File: src/rtl/if_core_pkg.sv
// Shared types and helpers for the recurrent integrate-and-fire core:
// potential type, sequencer states and a width-aware saturating adder.
package if_core_pkg;

    localparam int DEF_WEIGHT_SIZE = 16;
    localparam int DEF_POT_W       = 2 * DEF_WEIGHT_SIZE;

    typedef logic signed [DEF_POT_W-1:0] pot_t;

    typedef enum logic [1:0] {
        IDLE = 2'd0,
        RUN  = 2'd1,
        DONE = 2'd2
    } state_e;

    // Adds two sign-extended operands and clamps to the signed range of 'width' bits.
    function automatic logic signed [63:0] sat_add(
        input logic signed [63:0] a,
        input logic signed [63:0] b,
        input int unsigned        width
    );
        logic signed [64:0] sum_s;
        logic signed [64:0] hi_s;
        logic signed [64:0] lo_s;
        sum_s = {a[63], a} + {b[63], b};
        hi_s  = (65'sd1 <<< (width - 32'd1)) - 65'sd1;
        lo_s  = -(65'sd1 <<< (width - 32'd1));
        if (sum_s > hi_s) begin
            return hi_s[63:0];
        end else if (sum_s < lo_s) begin
            return lo_s[63:0];
        end else begin
            return sum_s[63:0];
        end
    endfunction

endpackage

File: src/rtl/if_neuron_unit.sv
// One integrate-and-fire neuron: membrane potential, refractory countdown,
// optional leak toward the rest value and a saturating spike counter.
module if_neuron_unit
    import if_core_pkg::*;
#(
    parameter int POT_W     = 32,
    parameter int THRESH    = 15,
    parameter int RESET     = 0,
    parameter int REFRAC    = 5,
    parameter int LEAK      = 0,
    parameter int CNT_WIDTH = 8
) (
    input  logic                    clk,
    input  logic                    rst,
    input  logic                    clear,
    input  logic                    step_en,
    input  logic                    spike_clr,
    input  logic signed [POT_W-1:0] syn,
    output logic                    spike,
    output logic [CNT_WIDTH-1:0]    count
);

    localparam int RW = (REFRAC > 0) ? $clog2(REFRAC + 1) : 1;
    localparam logic signed [63:0]      THRESH_X = 64'(THRESH);
    localparam logic signed [63:0]      RESET_X  = 64'(RESET);
    localparam logic signed [63:0]      LEAK_X   = 64'(LEAK);
    localparam logic signed [POT_W-1:0] RESET_P  = POT_W'(RESET);

    logic signed [POT_W-1:0] v_q, v_d;
    logic [RW-1:0]           refrac_q, refrac_d;
    logic [CNT_WIDTH-1:0]    cnt_q, cnt_d;
    logic                    spike_q, spike_d;
    logic signed [63:0]      v_int_s;
    logic signed [63:0]      v_lk_s;

    // Next-state of one neuron for a single time step.
    always_comb begin
        v_d      = v_q;
        refrac_d = refrac_q;
        cnt_d    = cnt_q;
        spike_d  = spike_q;
        v_int_s  = sat_add(64'(v_q), 64'(syn), POT_W);
        // Leak only pulls a potential that sits above rest, and never past it.
        if ((LEAK > 0) && (v_int_s > RESET_X)) begin
            v_lk_s = ((v_int_s - LEAK_X) < RESET_X) ? RESET_X : (v_int_s - LEAK_X);
        end else begin
            v_lk_s = v_int_s;
        end

        if (clear) begin
            v_d      = RESET_P;
            refrac_d = {RW{1'b0}};
            cnt_d    = {CNT_WIDTH{1'b0}};
            spike_d  = 1'b0;
        end else if (step_en) begin
            if (refrac_q != {RW{1'b0}}) begin
                refrac_d = refrac_q - RW'(1);
                spike_d  = 1'b0;
            end else if (v_lk_s >= THRESH_X) begin
                spike_d  = 1'b1;
                v_d      = RESET_P;
                refrac_d = RW'(REFRAC);
                cnt_d    = (&cnt_q) ? cnt_q : (cnt_q + CNT_WIDTH'(1));
            end else begin
                spike_d  = 1'b0;
                v_d      = v_lk_s[POT_W-1:0];
            end
        end else if (spike_clr) begin
            spike_d = 1'b0;
        end else begin
            spike_d = spike_q;
        end
    end

    // Neuron state registers.
    always_ff @(posedge clk or posedge rst) begin
        if (rst) begin
            v_q      <= RESET_P;
            refrac_q <= {RW{1'b0}};
            cnt_q    <= {CNT_WIDTH{1'b0}};
            spike_q  <= 1'b0;
        end else begin
            v_q      <= v_d;
            refrac_q <= refrac_d;
            cnt_q    <= cnt_d;
            spike_q  <= spike_d;
        end
    end

    assign spike = spike_q;
    assign count = cnt_q;

endmodule

File: src/rtl/if_recurrent_core.sv
// Recurrent IF layer with a start/busy/done step sequencer, gated weight
// memory port and per-neuron spike counter readout.
module if_recurrent_core
    import if_core_pkg::*;
#(
    parameter int WEIGHT_SIZE       = DEF_WEIGHT_SIZE,
    parameter int NUM_INPUTS        = 4,
    parameter int NUM_NEURONS       = 4,
    parameter int THRESH            = 15,
    parameter int RESET             = 0,
    parameter int REFRAC            = 5,
    parameter int LEAK              = 0,
    parameter int NUM_STEPS         = 16,
    parameter int CNT_WIDTH         = 8,
    parameter int NEURON_ADDR_WIDTH = 4,
    parameter int WEIGHT_ADDR_WIDTH = 4,
    localparam int CSEL_W = (NUM_NEURONS > 1) ? $clog2(NUM_NEURONS) : 1
) (
    input  logic                                           clk,
    input  logic                                           rst,
    input  logic                                           start,
    output logic                                           busy,
    output logic                                           done,
    input  logic [NUM_INPUTS-1:0]                          spike_in,
    output logic [NUM_NEURONS-1:0]                         spike_out,
    input  logic [NEURON_ADDR_WIDTH+WEIGHT_ADDR_WIDTH-1:0] mem_addr,
    input  logic [WEIGHT_SIZE-1:0]                         mem_din,
    input  logic                                           mem_wen,
    output logic [WEIGHT_SIZE-1:0]                         mem_dout,
    input  logic [CSEL_W-1:0]                              cnt_sel,
    output logic [CNT_WIDTH-1:0]                           cnt_dout
);

    localparam int POT_W   = 2 * WEIGHT_SIZE;
    localparam int NUM_SYN = NUM_INPUTS + NUM_NEURONS;
    localparam int NAW     = NEURON_ADDR_WIDTH;
    localparam int SAW     = WEIGHT_ADDR_WIDTH;
    localparam int STEP_W  = (NUM_STEPS > 1) ? $clog2(NUM_STEPS) : 1;
    localparam logic [STEP_W-1:0] LAST_STEP = STEP_W'(NUM_STEPS - 1);

    state_e              state_q;
    logic [STEP_W-1:0]   step_q;
    logic                busy_q, done_q;

    logic signed [WEIGHT_SIZE-1:0] w_q [NUM_NEURONS][NUM_SYN];
    logic signed [WEIGHT_SIZE-1:0] w_d [NUM_NEURONS][NUM_SYN];
    logic [WEIGHT_SIZE-1:0]        mem_dout_q, mem_dout_d;
    logic [CNT_WIDTH-1:0]          cnt_dout_q, cnt_dout_d;

    logic signed [POT_W-1:0] syn_s [NUM_NEURONS];
    logic [CNT_WIDTH-1:0]    cnt_s [NUM_NEURONS];
    logic [NUM_NEURONS-1:0]  spk_s;
    logic [NAW-1:0]          addr_n_s;
    logic [SAW-1:0]          addr_s_s;
    logic                    clear_s, step_en_s, spike_clr_s, wr_ok_s;

    assign addr_n_s    = mem_addr[NAW+SAW-1:SAW];
    assign addr_s_s    = mem_addr[SAW-1:0];
    assign clear_s     = (state_q == IDLE) && start;
    assign step_en_s   = (state_q == RUN);
    assign spike_clr_s = (state_q == DONE);
    assign wr_ok_s     = (state_q == IDLE) && mem_wen;

    // Step sequencer with registered busy/done.
    always_ff @(posedge clk or posedge rst) begin
        if (rst) begin
            state_q <= IDLE;
            step_q  <= {STEP_W{1'b0}};
            busy_q  <= 1'b0;
            done_q  <= 1'b0;
        end else begin
            case (state_q)
                IDLE: begin
                    if (start) begin
                        state_q <= RUN;
                        step_q  <= {STEP_W{1'b0}};
                        busy_q  <= 1'b1;
                    end
                end
                RUN: begin
                    if (step_q == LAST_STEP) begin
                        state_q <= DONE;
                        busy_q  <= 1'b0;
                        done_q  <= 1'b1;
                    end else begin
                        step_q <= step_q + STEP_W'(1);
                    end
                end
                DONE: begin
                    state_q <= IDLE;
                    done_q  <= 1'b0;
                end
                default: begin
                    state_q <= IDLE;
                    busy_q  <= 1'b0;
                    done_q  <= 1'b0;
                end
            endcase
        end
    end

    // Weight write (IDLE only, in-range only) and old-value read mux.
    always_comb begin
        mem_dout_d = {WEIGHT_SIZE{1'b0}};
        for (int n = 0; n < NUM_NEURONS; n++) begin
            for (int s = 0; s < NUM_SYN; s++) begin
                if (addr_n_s == NAW'(n) && addr_s_s == SAW'(s)) begin
                    mem_dout_d = w_q[n][s];
                    w_d[n][s]  = wr_ok_s ? mem_din : w_q[n][s];
                end else begin
                    w_d[n][s]  = w_q[n][s];
                end
            end
        end
    end

    // Synaptic sum: external spikes now, recurrent spikes from the previous step.
    always_comb begin
        for (int n = 0; n < NUM_NEURONS; n++) begin
            syn_s[n] = {POT_W{1'b0}};
            for (int i = 0; i < NUM_INPUTS; i++) begin
                if (spike_in[i]) begin
                    syn_s[n] = syn_s[n] + POT_W'(w_q[n][i]);
                end else begin
                    syn_s[n] = syn_s[n];
                end
            end
            for (int j = 0; j < NUM_NEURONS; j++) begin
                if (spk_s[j]) begin
                    syn_s[n] = syn_s[n] + POT_W'(w_q[n][NUM_INPUTS+j]);
                end else begin
                    syn_s[n] = syn_s[n];
                end
            end
        end
    end

    // Spike counter readout select.
    always_comb begin
        cnt_dout_d = {CNT_WIDTH{1'b0}};
        for (int n = 0; n < NUM_NEURONS; n++) begin
            if (cnt_sel == CSEL_W'(n)) begin
                cnt_dout_d = cnt_s[n];
            end else begin
                cnt_dout_d = cnt_dout_d;
            end
        end
    end

    // Weight array and registered read ports.
    always_ff @(posedge clk or posedge rst) begin
        if (rst) begin
            for (int n = 0; n < NUM_NEURONS; n++) begin
                for (int s = 0; s < NUM_SYN; s++) begin
                    w_q[n][s] <= {WEIGHT_SIZE{1'b0}};
                end
            end
            mem_dout_q <= {WEIGHT_SIZE{1'b0}};
            cnt_dout_q <= {CNT_WIDTH{1'b0}};
        end else begin
            w_q        <= w_d;
            mem_dout_q <= mem_dout_d;
            cnt_dout_q <= cnt_dout_d;
        end
    end

    for (genvar g = 0; g < NUM_NEURONS; g++) begin : g_neuron
        if_neuron_unit #(
            .POT_W    (POT_W),
            .THRESH   (THRESH),
            .RESET    (RESET),
            .REFRAC   (REFRAC),
            .LEAK     (LEAK),
            .CNT_WIDTH(CNT_WIDTH)
        ) u_neuron (
            .clk      (clk),
            .rst      (rst),
            .clear    (clear_s),
            .step_en  (step_en_s),
            .spike_clr(spike_clr_s),
            .syn      (syn_s[g]),
            .spike    (spk_s[g]),
            .count    (cnt_s[g])
        );
    end

    assign busy      = busy_q;
    assign done      = done_q;
    assign spike_out = spk_s;
    assign mem_dout  = mem_dout_q;
    assign cnt_dout  = cnt_dout_q;

endmodule

File: config.mk
export PLATFORM = ihp-sg13g2
export DESIGN_NAME = if_recurrent_core
export DESIGN_NICKNAME = d
export VERILOG_FILES = /design/src/rtl/if_core_pkg.sv /design/src/rtl/if_neuron_unit.sv /design/src/rtl/if_recurrent_core.sv
export SDC_FILE = /design/constraint.sdc
export NUM_CORES = 2
export LEC_CHECK = 0
export ABC_AREA = 0
export BUFFER_PORTS_ARGS = -buffer_cell sg13g2_buf_2
export CAP_MARGIN = 20
export CELL_PAD_IN_SITES_DETAIL_PLACEMENT = 1
export CELL_PAD_IN_SITES_GLOBAL_PLACEMENT = 1
export CORE_MARGIN = 18
export CORE_UTILIZATION = 52
export CTS_CLUSTER_DIAMETER = 150
export DETAILED_ROUTE_END_ITERATION = 8
export GPL_TIMING_DRIVEN = 1
export PLACE_DENSITY = 0.85
export SYNTH_ARGS = -nofsm -noshare
export SYNTH_HDL_FRONTEND = slang
export SYNTH_SLANG_ARGS = --single-unit
File: constraint.sdc
create_clock -name clk -period 14.7 [get_ports clk]
set_input_delay 1.47 -clock clk [delete_from_list [all_inputs] [get_ports clk]]
set_output_delay 1.47 -clock clk [all_outputs]
set_load 0.1 [all_outputs]
Word level (Yosys, flattened, before mapping). Cells that the tools add are included.

Flip-flop bits (word level): 720. Output and inout bits: 30. Logic and storage cells: 397.

Add/subtract/negate cells: 41. $lt $le $gt $ge: 12. Eq/ne operators: 27. Mux-type cells: 156. Bitwise logic cells: 2. Reductions and logical operators: 105.

Operators with widths (count): 32-bit two-way mux (48); 32-bit by 16-bit adder with 32-bit output (28); 16-bit two-way mux (32); 64-bit two-way mux (8); 65-bit by 32-bit > comparator with 1-bit output, second input constant (4); 65-bit by 32-bit < comparator with 1-bit output, second input constant (4); 64-bit by 5-bit >= comparator with 1-bit output, second input constant (4); 8-bit two-way mux (24); 32-bit by 32-bit adder with 33-bit output (4); 2-bit AND reduction (42); 3-bit two-way mux (16); 1-bit logical AND (34); 8-bit by 1-bit adder with 8-bit output, second input constant (4); 8-bit AND reduction (4); 3-bit nonzero test (9); 2-bit inequality test, second input constant (11); 1-bit two-way mux (20); 4-bit by 2-bit == test with 1-bit output, second input constant (4); 4-bit by 3-bit == test with 1-bit output, second input constant (4); 4-bit AND reduction (4); 2-bit nonzero test (6); 3-bit by 1-bit subtractor with 3-bit output, second input constant (4); 4-bit by 1-bit == test with 1-bit output, second input constant (2); 4-bit logical NOT (2); 13 further kinds (21).

Depth between registers and ports, before layout.
Depth after elaboration: 34. Gate-level depth with buffers: 74.

Hierarchy. A second synthesis with hierarchy kept.

Cell total of the unflattened synthesis: 13982. Area total of the unflattened synthesis: 172535.3 sq um.

Modules (own cells, without submodules): if_recurrent_core (times used 1, cells an instance 11406, area each 139471.9 sq um, seq. area each 26649.9 sq um); if_neuron_unit (times used 4, cells an instance 644, area each 8265.8 sq um, seq. area each 2155.5 sq um).

Least setup slack after synthesis. OpenSTA, ideal clock, no wires.

Path type: input-to-reg. Start: in spike_in[0]. End: reg g_neuron[0].u_neuron.v_q[11]. Setup time: 128 ps. Arrival time: 8761 ps. Slack: 5811 ps. Stages: 66. Buffers on the path: 24. Cells stage by stage: buf_8 -> nand2_2 -> xor2_1 -> buf_8 -> nand2_1 -> buf_8 -> nor2_2 -> a221oi_1 -> a221oi_1 -> buf_4 -> buf_16 -> mux2_1 -> or4_1 -> buf_8 -> xnor2_1 -> o21ai_1 -> buf_8 -> a22oi_1 -> [30 not listed] -> buf_8 -> a21oi_2 -> mux2_1 -> o21ai_1 -> buf_2 -> a22oi_1 -> buf_4 -> a21o_2 -> buf_8 -> mux2_2 -> xnor2_1 -> or4_1 -> a221oi_1 -> a21oi_2 -> nand2b_1 -> buf_8 -> buf_16 -> o21ai_1.

Word-level cells in the longest chain between the ends: 24. Elaborated cells on any way between the ends: 25. Classes of those cells: 8 x add/sub; 3 x order compare; 14 x mux.

RTL lines: from (decl) (line if_recurrent_core.sv:24) `input logic [NUM_INPUTS-1:0] spike_in,`; 32-bit two-way mux (*) (line if_recurrent_core.sv:122) `if (spike_in[i]) begin`; 32-bit by 16-bit adder with 32-bit output (line if_recurrent_core.sv:123) `syn_s[n] = syn_s[n] + POT_W'(w_q[n][i]);`; 32-bit two-way mux (*) (line if_recurrent_core.sv:122); 32-bit by 16-bit adder with 32-bit output (line if_recurrent_core.sv:123); 32-bit two-way mux (*) (line if_recurrent_core.sv:122); 32-bit by 16-bit adder with 32-bit output (line if_recurrent_core.sv:123); 32-bit two-way mux (*) (line if_recurrent_core.sv:122); 32-bit by 16-bit adder with 32-bit output (line if_recurrent_core.sv:130) `syn_s[n] = syn_s[n] + POT_W'(w_q[n][NUM_INPUTS+j]);`; [8 not listed]; 65-bit by 32-bit < comparator with 1-bit output (line if_core_pkg.sv:30) `end else if (sum_s < lo_s) begin`; 64-bit two-way mux (line if_core_pkg.sv:30); 64-bit two-way mux (*) (line if_core_pkg.sv:28) `if (sum_s > hi_s) begin`; 64-bit by 5-bit >= comparator with 1-bit output (line if_neuron_unit.sv:59) `end else if (v_lk_s >= THRESH_X) begin`; 32-bit two-way mux (*) (line if_neuron_unit.sv:59); 32-bit two-way mux (*) (line if_neuron_unit.sv:56) `if (refrac_q != {RW{1'b0}}) begin`; 32-bit two-way mux (*) (line if_neuron_unit.sv:55) `end else if (step_en) begin`; 32-bit two-way mux (*) (line if_neuron_unit.sv:50) `if (clear) begin`; to (signal assigned) (line if_neuron_unit.sv:83) `v_q <= v_d;`; to (decl) (line if_neuron_unit.sv:29) `logic signed [POT_W-1:0] v_q, v_d;`.

Every way passes the cells marked *; elsewhere a longest branch is shown, timed or not. The select of a mux whose other input is x is not followed. A chain may end at the register's enable or synchronous reset.

Worst setup path in the final report.
Start: in spike_in[0]. End: reg g_neuron[2].u_neuron.v_q[22].

Word-level cells in the longest chain between the ends: 24. Elaborated cells on any way between the ends: 25. Classes of those cells: 8 x add/sub; 3 x order compare; 14 x mux.

RTL lines (line): 32-bit two-way mux (*) (if_recurrent_core.sv:122); 32-bit by 16-bit adder with 32-bit output (if_recurrent_core.sv:123); 32-bit two-way mux (*) (if_recurrent_core.sv:122); 32-bit by 16-bit adder with 32-bit output (if_recurrent_core.sv:123); 32-bit two-way mux (*) (if_recurrent_core.sv:122); 32-bit by 16-bit adder with 32-bit output (if_recurrent_core.sv:123); 32-bit two-way mux (*) (if_recurrent_core.sv:122); 32-bit by 16-bit adder with 32-bit output (if_recurrent_core.sv:130); [8 not listed]; 65-bit by 32-bit < comparator with 1-bit output (if_core_pkg.sv:30); 64-bit two-way mux (if_core_pkg.sv:30); 64-bit two-way mux (*) (if_core_pkg.sv:28); 64-bit by 5-bit >= comparator with 1-bit output (if_neuron_unit.sv:59); 32-bit two-way mux (*) (if_neuron_unit.sv:59); 32-bit two-way mux (*) (if_neuron_unit.sv:56); 32-bit two-way mux (*) (if_neuron_unit.sv:55); 32-bit two-way mux (*) (if_neuron_unit.sv:50); to (signal assigned) (if_neuron_unit.sv:83); to (decl) (if_neuron_unit.sv:29).

Marked as above.

==> metrics.yaml <==
status: "finished, violations left"
failed_checks: "max-fanout violations"
routabilityCongestion: 0.651
combinationalPowerShare_pct: 51.1
power_density_mw_per_mm2: 62.1
die_area_sq_mm: 0.379
cts_setup_buffers: 0
holdBufCountCts: 0
metal4_usage_pct: 3.23
fin_crit_ns: 12.55
synthTopCellsByArea: "dfrbpq_1 20%, mux2_1 6.1%, nand2_1 5.9%"
maxCapViolations: 0
drtIter0Drc: 11000
syn-instance-count: 14300
taps: 0
final_hold_viol_count: 0
grt_max_degree: 17
worst_slack_ns: 2.15
fin_cells: 12900
reg2reg_depth: 49
drc: 0
vdd_drop_max_uv: 3190
cellLeakagePower_nw: 10100
cts-resized-gates: 0
drive_gt1_share_pct: 3.69
cts_tree: "done"
slew_headroom_pct: 58.4
finalWirelength_um: 532000
place_hpwl_um: 435000
metal3_usage_pct: 26.2
max_freq_mhz: 79.7
antenna_found_initial: 2
grt_util_metal2_pct: 40.9
crit_type: "primary input to flop"
synth-xor-area-share_pct: 4.41
crit_path_end_kind: "flop"
setup_tns_ns: 0
syn_nets: 14300
gr-total-overflow: 0
top_usage_layer: "Metal2"
track_usage_pct: 17.3
clockPowerShare_pct: 18.1
rsz0062_at_grt: "no"
min_period_over_period_pct: 85.4
rows: 153
worstPathRequired_ns: 14.96
ant_nets: 0
max_stage_delay_ns: 0.64
crit_slowest_cell: "a221oi_1"
drt_first_pass_iters: 5
slew_violations: 0
yosysUniqueCellTypes: 47
clockRootBuffer: "buf_16"
synth-compound-area-share_pct: 17.6
finalSetupViolCount: 0
place_ws_ns: 2.18
intPower_mw: 5.78
seq_power_share_pct: 30.9
hold_start: "g_neuron[1].u_neuron.v_q[3]"
dp.cells: 12800
min_to: "g_neuron[1].u_neuron.v_q[3]"
num-nets-final: 12900
die_width_um: 616
yosysTopAreaCell: "dfrbpq_1"
ys_seq_elements: 720
r2r_start: "w_q[497]"
final_common_cell: "nand2_1"
initial_core_util_pct: 52.2
cts_buffers: 108
drv_fanout: 3
clockBufferDepth: 3
synth.area.mux_share_pct: 6.57
cts_sinks: 720
min_path_type: "flop to flop"
clock_latency_ns: 0.39
vias: 106000
htree_levels: 4
whs_path_depth: 2
path_max_fanout: 8
coreArea_sq_mm: 0.335
synth.avg_cell_area_sq_um: 12.2
r2r-end: "g_neuron[0].u_neuron.v_q[1]"
grt_pass1_vias: 98000
final.setup_skew_ns: 0.0160
swShare_pct: 42.3
yosysSeqAreaShare_pct: 20.2
cts.clk_slew.worst_paths_ns: 0.03
reg2reg_slack_ns: 3.23
synthFlopType: "dfrbpq_1"
worst_pin_slew_ns: 1.04
yosys_warnings: 1
netlist.area_leader.share_pct: 20.2
final_cell_mix: "1,424 x nand2_1, 1,102 x o21ai_1, 1,046 x nor2_1, 1,001 x buf_1, 720 x dfrbpq_1"
p_switching_mw: 4.25
fp.dieH_um: 616
hold_slack_ns: 0.285
grt_pass1_wl_um: 774000
ios: 64
netlist_area_sq_mm: 0.175
port_buffers: 63
via_per_inst: 8.19
worstSetupStartpointType: "primary input"
synth_comb_area_leader: "simple AND/OR/NAND/NOR gates"
wl_per_cell_um: 41.1
synth-simple-area-share_pct: 34.7
cp.arrival_ns: 12.82
syn2layout_area_growth_pct: -7.55
worst max-delay path by stage:
stage / slack (ns) / start / end / depth (start not counted)
finish: 2.15 / spike_in[0] / g_neuron[2].u_neuron.v_q[22] / 45
global route: 1.39 / spike_in[0] / g_neuron[2].u_neuron.v_q[22] / 45
CTS: 2.63 / spike_in[0] / g_neuron[2].u_neuron.v_q[22] / 45
detailed placement: 2.18 / spike_in[0] / g_neuron[2].u_neuron.v_q[22] / 46
global placement: 2.74 / spike_in[0] / g_neuron[2].u_neuron.v_q[20] / 49
floorplan: 0.95 / rst / busy / 1
routing by layer:
metal   routed length, um  vias to the layer above  share of wire (%)
Metal1                  -                    47300                  -
Metal2             237000                    50900                 45
Metal3             225000                     7405                 42
Metal4              64900                      409                 12
Metal5               4830                        -               0.91
power by group through the flow:
stage	logic [mW]	clock network (mW)	registers (mW)
after CTS	5.02	1.79	3.10
final	5.13	1.82	3.10
after global routing	5.56	1.87	3.12
after detailed placement	4.97	0	3.11
after global placement	4.69	0	3.10
after floorplan	4.55	0	3.07
sequential cells by signal, indices dropped and copies added, names as in the netlist, 2 cells and up:
name                        count
cnt_dout                        8
g_neuron.u_neuron.count        32
g_neuron.u_neuron.refrac_q     12
g_neuron.u_neuron.spike         4
g_neuron.u_neuron.v_q         128
mem_dout                       16
state_q                         2
step_q                          4
w_q                           512
metrics by stage:
step           cell area [sq um]  utilization, %  power (mW)
2_1_floorplan             175000               -        7.62
3_3_place_gp              156000            46.7        7.79
3_5_place_dp              156000            46.7        8.08
4_1_cts                   162000            48.2        9.90
5_1_grt                   162000            48.3        10.5
6_report                  162000            48.3        10.0
worst max-delay path: cells and delay by family:
family / cells / cell delay, ns
compound gates: 21 / 5.64
xor+xnor: 2 / 0.53
buf+inv: 5 / 1.04
mux: 1 / 0.20
simple gates: 16 / 3.89
logic make-up after synthesis:
| logic type | Yosys count |
|---|---|
| XOR/XNOR | 531 |
| AO/OA/AOI/OAI | 2944 |
| flip-flops | 720 |
| buffers and inverters | 3045 |
| multiplexers | 613 |
| AND/OR/NAND/NOR | 6437 |
area by class of cell:
| type | instances | area [sq um] |
|---|---|---|
| Sequential cell | 720 | 35300 |
| Multi-Input combinational cell | 10500 | 111000 |
| Fill cell | 25000 | 173000 |
| Clock inverter | 2 | 21.8 |
| Inverter | 489 | 2720 |
| Timing Repair Buffer | 1065 | 7850 |
| Antenna cell | 11 | 59.9 |
| Clock buffer | 113 | 5130 |
synth_stat cells, types with 28 or more instances:
cell type and n:
nand2_1 1424, nor2b_1 89, nor2_1 1046, dfrbpq_1 720, nor4_2 69, and4_1 199, a21o_1 334, nor3_1 503
nor4_1 317, o21ai_1 1102, or4_1 191, nor3_2 39, xnor2_1 385, a21oi_2 69, buf_1 1288, xor2_1 146
nand4_1 579, or2_1 216, buf_4 453, and2_1 349, buf_2 627, a21oi_1 660, and3_1 200, or3_1 137
inv_1 461, buf_8 171, mux2_1 592, a221oi_1 292, nand3_1 641, nand2b_1 231, nor2_2 28, nand2_2 38
a22oi_1 483, nand3b_1 122
No activity file was read; power rests on OpenSTA's default activity.
